==> src/rtl/calc_sequencer.sv <==
// Calculator control FSM: builds hex operands from key codes, issues one ALU
// operation at a time over valid/ready and routes results to the display.
module calc_sequencer #(
  parameter int WIDTH = 16
) (
  input  logic             clk,
  input  logic             rst_n,
  input  logic [4:0]       i_key_data,
  input  logic             i_key_valid,
  output logic             o_key_ready,
  output logic [WIDTH-1:0] o_alu_a,
  output logic [WIDTH-1:0] o_alu_b,
  output logic [1:0]       o_alu_op,
  output logic             o_alu_valid,
  input  logic             i_alu_ready,
  input  logic [WIDTH-1:0] i_res_data,
  input  logic             i_res_err,
  input  logic             i_res_valid,
  output logic             o_res_ready,
  output logic [WIDTH-1:0] o_display,
  output logic             o_error,
  output logic             o_busy
);

  localparam int DIGITS = WIDTH / 4;
  localparam int CW = $clog2(DIGITS + 1);
  localparam logic [CW-1:0] CNT_MAX = CW'(DIGITS);
  localparam logic [CW-1:0] CNT_ONE = CW'(1);

  typedef enum logic [2:0] {
    ENTER_A  = 3'd0,
    ENTER_OP = 3'd1,
    ENTER_B  = 3'd2,
    ISSUE    = 3'd3,
    WAIT_RES = 3'd4,
    SHOW_RES = 3'd5,
    ERROR    = 3'd6
  } state_t;

  state_t           state_r;
  logic [WIDTH-1:0] a_r;
  logic [WIDTH-1:0] b_r;
  logic [1:0]       op_r;
  logic [1:0]       next_op_r;
  logic [CW-1:0]    digit_cnt_r;
  logic             chain_r;

  logic             key_acc_s;
  logic             is_digit_s;
  logic             is_ac_s;
  logic             is_op_s;
  logic             is_eq_s;
  logic             cnt_full_s;
  logic [1:0]       key_op_s;
  logic [WIDTH-1:0] digit_s;

  assign key_acc_s  = i_key_valid && o_key_ready;
  assign is_digit_s = ~i_key_data[4];
  assign is_ac_s    = (i_key_data == 5'h10);
  assign is_op_s    = (i_key_data >= 5'h11) && (i_key_data <= 5'h14);
  assign is_eq_s    = (i_key_data == 5'h15);
  // Operator code is the key code minus one, taken modulo 4.
  assign key_op_s   = i_key_data[1:0] + 2'b11;
  assign digit_s    = {{(WIDTH-4){1'b0}}, i_key_data[3:0]};
  assign cnt_full_s = (digit_cnt_r == CNT_MAX);

  assign o_key_ready = (state_r != ISSUE) && (state_r != WAIT_RES);
  assign o_alu_valid = (state_r == ISSUE);
  assign o_res_ready = (state_r == WAIT_RES);
  assign o_busy      = (state_r == ISSUE) || (state_r == WAIT_RES);
  assign o_error     = (state_r == ERROR);
  assign o_alu_a     = a_r;
  assign o_alu_b     = b_r;
  assign o_alu_op    = op_r;

  // Display source selected by the current state.
  always_comb begin
    o_display = {WIDTH{1'b0}};
    case (state_r)
      ENTER_A, ENTER_OP, SHOW_RES: o_display = a_r;
      ENTER_B, ISSUE, WAIT_RES:    o_display = b_r;
      default:                     o_display = {WIDTH{1'b0}};
    endcase
  end

  // Main sequencing FSM with operand and operator registers.
  always_ff @(posedge clk or negedge rst_n) begin
    if (!rst_n) begin
      state_r     <= ENTER_A;
      a_r         <= {WIDTH{1'b0}};
      b_r         <= {WIDTH{1'b0}};
      op_r        <= 2'b00;
      next_op_r   <= 2'b00;
      digit_cnt_r <= {CW{1'b0}};
      chain_r     <= 1'b0;
    end else if (key_acc_s && is_ac_s) begin
      state_r     <= ENTER_A;
      a_r         <= {WIDTH{1'b0}};
      b_r         <= {WIDTH{1'b0}};
      op_r        <= 2'b00;
      digit_cnt_r <= {CW{1'b0}};
      chain_r     <= 1'b0;
    end else begin
      case (state_r)
        ENTER_A: begin
          if (key_acc_s && is_digit_s && !cnt_full_s) begin
            a_r         <= {a_r[WIDTH-5:0], i_key_data[3:0]};
            digit_cnt_r <= digit_cnt_r + CNT_ONE;
          end else if (key_acc_s && is_op_s) begin
            op_r        <= key_op_s;
            b_r         <= {WIDTH{1'b0}};
            digit_cnt_r <= {CW{1'b0}};
            state_r     <= ENTER_OP;
          end
        end
        ENTER_OP: begin
          if (key_acc_s && is_digit_s) begin
            b_r         <= digit_s;
            digit_cnt_r <= CNT_ONE;
            state_r     <= ENTER_B;
          end else if (key_acc_s && is_op_s) begin
            op_r <= key_op_s;
          end
        end
        ENTER_B: begin
          if (key_acc_s && is_digit_s && !cnt_full_s) begin
            b_r         <= {b_r[WIDTH-5:0], i_key_data[3:0]};
            digit_cnt_r <= digit_cnt_r + CNT_ONE;
          end else if (key_acc_s && is_eq_s) begin
            chain_r <= 1'b0;
            state_r <= ISSUE;
          end else if (key_acc_s && is_op_s) begin
            chain_r   <= 1'b1;
            next_op_r <= key_op_s;
            state_r   <= ISSUE;
          end
        end
        ISSUE: begin
          if (i_alu_ready) begin
            state_r <= WAIT_RES;
          end
        end
        WAIT_RES: begin
          if (i_res_valid) begin
            if (i_res_err) begin
              state_r <= ERROR;
            end else begin
              a_r         <= i_res_data;
              digit_cnt_r <= {CW{1'b0}};
              if (chain_r) begin
                op_r    <= next_op_r;
                b_r     <= {WIDTH{1'b0}};
                chain_r <= 1'b0;
                state_r <= ENTER_OP;
              end else begin
                state_r <= SHOW_RES;
              end
            end
          end
        end
        SHOW_RES: begin
          if (key_acc_s && is_digit_s) begin
            a_r         <= digit_s;
            digit_cnt_r <= CNT_ONE;
            state_r     <= ENTER_A;
          end else if (key_acc_s && is_op_s) begin
            op_r    <= key_op_s;
            b_r     <= {WIDTH{1'b0}};
            state_r <= ENTER_OP;
          end
        end
        ERROR: begin
          state_r <= ERROR;
        end
        default: begin
          state_r <= ENTER_A;
        end
      endcase
    end
  end

endmodule

==> config.mk <==
export PLATFORM = ihp-sg13g2
export DESIGN_NAME = calc_sequencer
export DESIGN_NICKNAME = d
export VERILOG_FILES = /design/src/rtl/calc_sequencer.sv
export SDC_FILE = /design/constraint.sdc
export NUM_CORES = 1
export LEC_CHECK = 0
export ABC_CLOCK_PERIOD_IN_PS = 2900
export BUFFER_PORTS_ARGS = -buffer_cell sg13g2_buf_4
export CORE_ASPECT_RATIO = 1.25
export CORE_MARGIN = 20
export CORE_UTILIZATION = 59
export DETAILED_ROUTE_END_ITERATION = 16
export GPL_ROUTABILITY_DRIVEN = 0
export PLACE_DENSITY = 0.87
export SYNTH_ARGS = -nofsm -noshare
export SYNTH_HDL_FRONTEND = slang
export SYNTH_SLANG_ARGS = --single-unit
==> constraint.sdc <==
create_clock -name clk -period 2.9 [get_ports clk]
set_input_delay 0.29 -clock clk [delete_from_list [all_inputs] [get_ports clk]]
set_output_delay 0.29 -clock clk [all_outputs]
set_load 0.02 [all_outputs]
==> qor.txt <==
Status: finished, final reports clean
Final Core Density: 0.770
Post-synth top flop: dfrbpq_1
Yosys reg bits: 43
Crit. End Element: primary output
Crit Path Category: reg -> out
Drt pass-1 iters: 5
Least-Margin Pin Slew: 491 ps
DP Worst Slack: 932 ps
Post-Synthesis Cells: 345
DRT iter0 DRCs: 162
Die Area: 0.0183 mm2
N_diodes: 0
DPL Wire Length: 10.6 mm
Vias per inst: 6.62
Crit path max fanout: 8
Top cells by instance count after synthesis: dfrbpq_1, o21ai_1, mux2_1
DR DRC count: 0
Routed Antenna Nets: 0
Remaining global-route overflow: 0
Max-fanout violation count: 0
Skew final: 6.37 ps
Die width: 125 um
Antenna violations before repair: 0
Routed vias: 2980
Critical path required time: 2610 ps
Min-delay worst type: in -> async
Setup total negative slack: 0 ps
IO Count: 82
Max Buffers Root-to-Sink: 2
Tap cells: 0
CTS resizes: 0
Power Density: 471 mW/mm2
Worst EP arrival: 1740 ps
Clk slew on worst S/H paths: 50 ps
Global-route wire length before repair: 20.1 mm
Final hold vios: 0
Tmin final: 2030 ps
Mean Syn Cell Area: 15.5 um2
Period utilization: 0.701
Post-Syn Area: 0.00535 mm2
Unrepaired setup endpoints after global routing: no
Hold bufs inserted after CTS: 0
CTS root buf: buf_4
Total leakage power: 175 nW
Highest clock rate: 492 MHz
Slowest stage delay, CP: 330 ps
Worst-Skew Late Latency: 230 ps
Num Clock Sinks: 43
Setup Buffers After CTS: 0
Slew Limit Headroom: 0.804
Starting Density: 0.617
CTS Buf Count: 9
Peak VDD IR: 8.06 mV
Gr usage total: 0.0986
Layout cell share with drive strength beyond 1: 0.236
CORE AREA: 0.00867 mm2
Syn_nets: 372
Core Rows: 27
Largest net degree at the start of global routing: 9
CP Launch Type: flip-flop
CP max-delay cell: nor2b_1
Post-synthesis cell type count: 33
Sequential element share of the synthesized area: 0.394
Worst path most repeated cell: buf_1
CTS tree: built
Synth area leader: dfrbpq_1
Maxcap violations: 0
Bufs and invs on worst path: 4
Nets: 474
Depth of the CTS H-tree: 3
Vias in the first global route: 2868
Top cell type's share of synthesized area: 0.394
Setup-failing EPs final: 0
Yosys warnings: 1
Die H: 146 um
Crit path cell chain: buf_1, nor2b_1, buf_1, buf_1, a22oi_1, o21ai_1, buf_4
Post-Route WL: 13.2 mm
Post-route setup slack: 867 ps
Avg WL per Cell: 29.3 um
I/O Buffers: 81
Area grow syn2layout: 24.8%
Pins Over Slew Limit: 0
Top delay family on crit path: buffers and inverters
Synth area leaders: dfrbpq_1, mux2_1, o21ai_1
==> kinds of logic (layout without fill, tap and decap cells) <==
kind of cell | after synthesis | in the layout | synth area share
flip-flops | 43 | 43 | 0.394
XOR/XNOR | 3 | 3 | 0.00814
AO/OA/AOI/OAI | 102 | 102 | 0.193
multiplexers | 41 | 41 | 0.141
buffers and inverters | 37 | 142 | 0.0610
AND/OR/NAND/NOR | 119 | 119 | 0.203
==> sequential cells by signal (all words and copies together) (netlist names) <==
signal	cells
o_alu_a	16
o_alu_b	16
digit_cnt_r	3
state_r	3
next_op_r	2
o_alu_op	2
chain_r	1
==> metal layers <==
metal / wire length [um] / GRT usage / vias to the layer above
Metal1: - / - / 1473
Metal2: 6650 / 0.265 / 1361
Metal4: 996 / 0.00716 / 10
Metal5: 81 / 0.00118 / -
Metal3: 5450 / 0.138 / 136
==> area by class of cell <==
type	count	area (um2)
Clock buffer	9	131
Inverter	12	65.3
Timing Repair Buffer	116	1430
Multi-Input combinational cell	265	2920
Clock inverter	5	27.2
Sequential cell	43	2110
Fill cell	386	1990
==> through the flow <==
step	hold WS, ps	power (mW)	area (um2)	cells
floorplan	299	2.29	5350	345
global placement	302	2.84	6520	436
detailed placement	307	2.88	6520	436
CTS	259	3.15	6680	450
global route	240	3.31	6680	450
finish	268	3.15	6680	450
==> where the power goes <==
group	switching (mW)	internal [mW]
clock	0.141	0.119
sequential	0.162	1.09
combinational	0.844	0.793
total	1.15	2.00
==> placed cells by master, fill, tap and decap left out, types with 6 or more instances in the layout <==
cell type and n:
a21o_1 11, a21oi_1 13, a22oi_1 33, and2_1 20, buf_1 34, buf_4 90
dfrbpq_1 43, inv_1 17, mux2_1 35, mux2_2 6, nand2_1 24, nand2b_1 25
nand3_1 8, nor2_1 14, nor3_1 6, o21ai_1 43
==> worst register-to-register path, delay by kind of cell, from the launching register on <==
| family | cells | stage delay, ps |
|---|---|---|
| AND/OR/NAND/NOR | 4 | 570 |
| buffers and inverters | 4 | 810 |
| flip-flops | 1 | 180 |
| multiplexers | 1 | 220 |
| AO/OA/AOI/OAI | 1 | 90 |
==> final timing paths <==
check / start / to / slack, ps / cells past startpoint
max: state_r[2] / o_display[9] / 870 / 7
min: rst_n / next_op_r[1] / 270 / 1
max reg2reg: state_r[2] / o_alu_b[15] / 910 / 10
min reg2reg: o_alu_op[1] / o_alu_op[1] / 320 / 1
max in group asynchronous: rst_n / o_alu_a[12] / 1920 / 4
min in group clk: i_res_data[6] / o_alu_a[6] / 270 / 3
No activity file was read; power rests on OpenSTA's default activity.
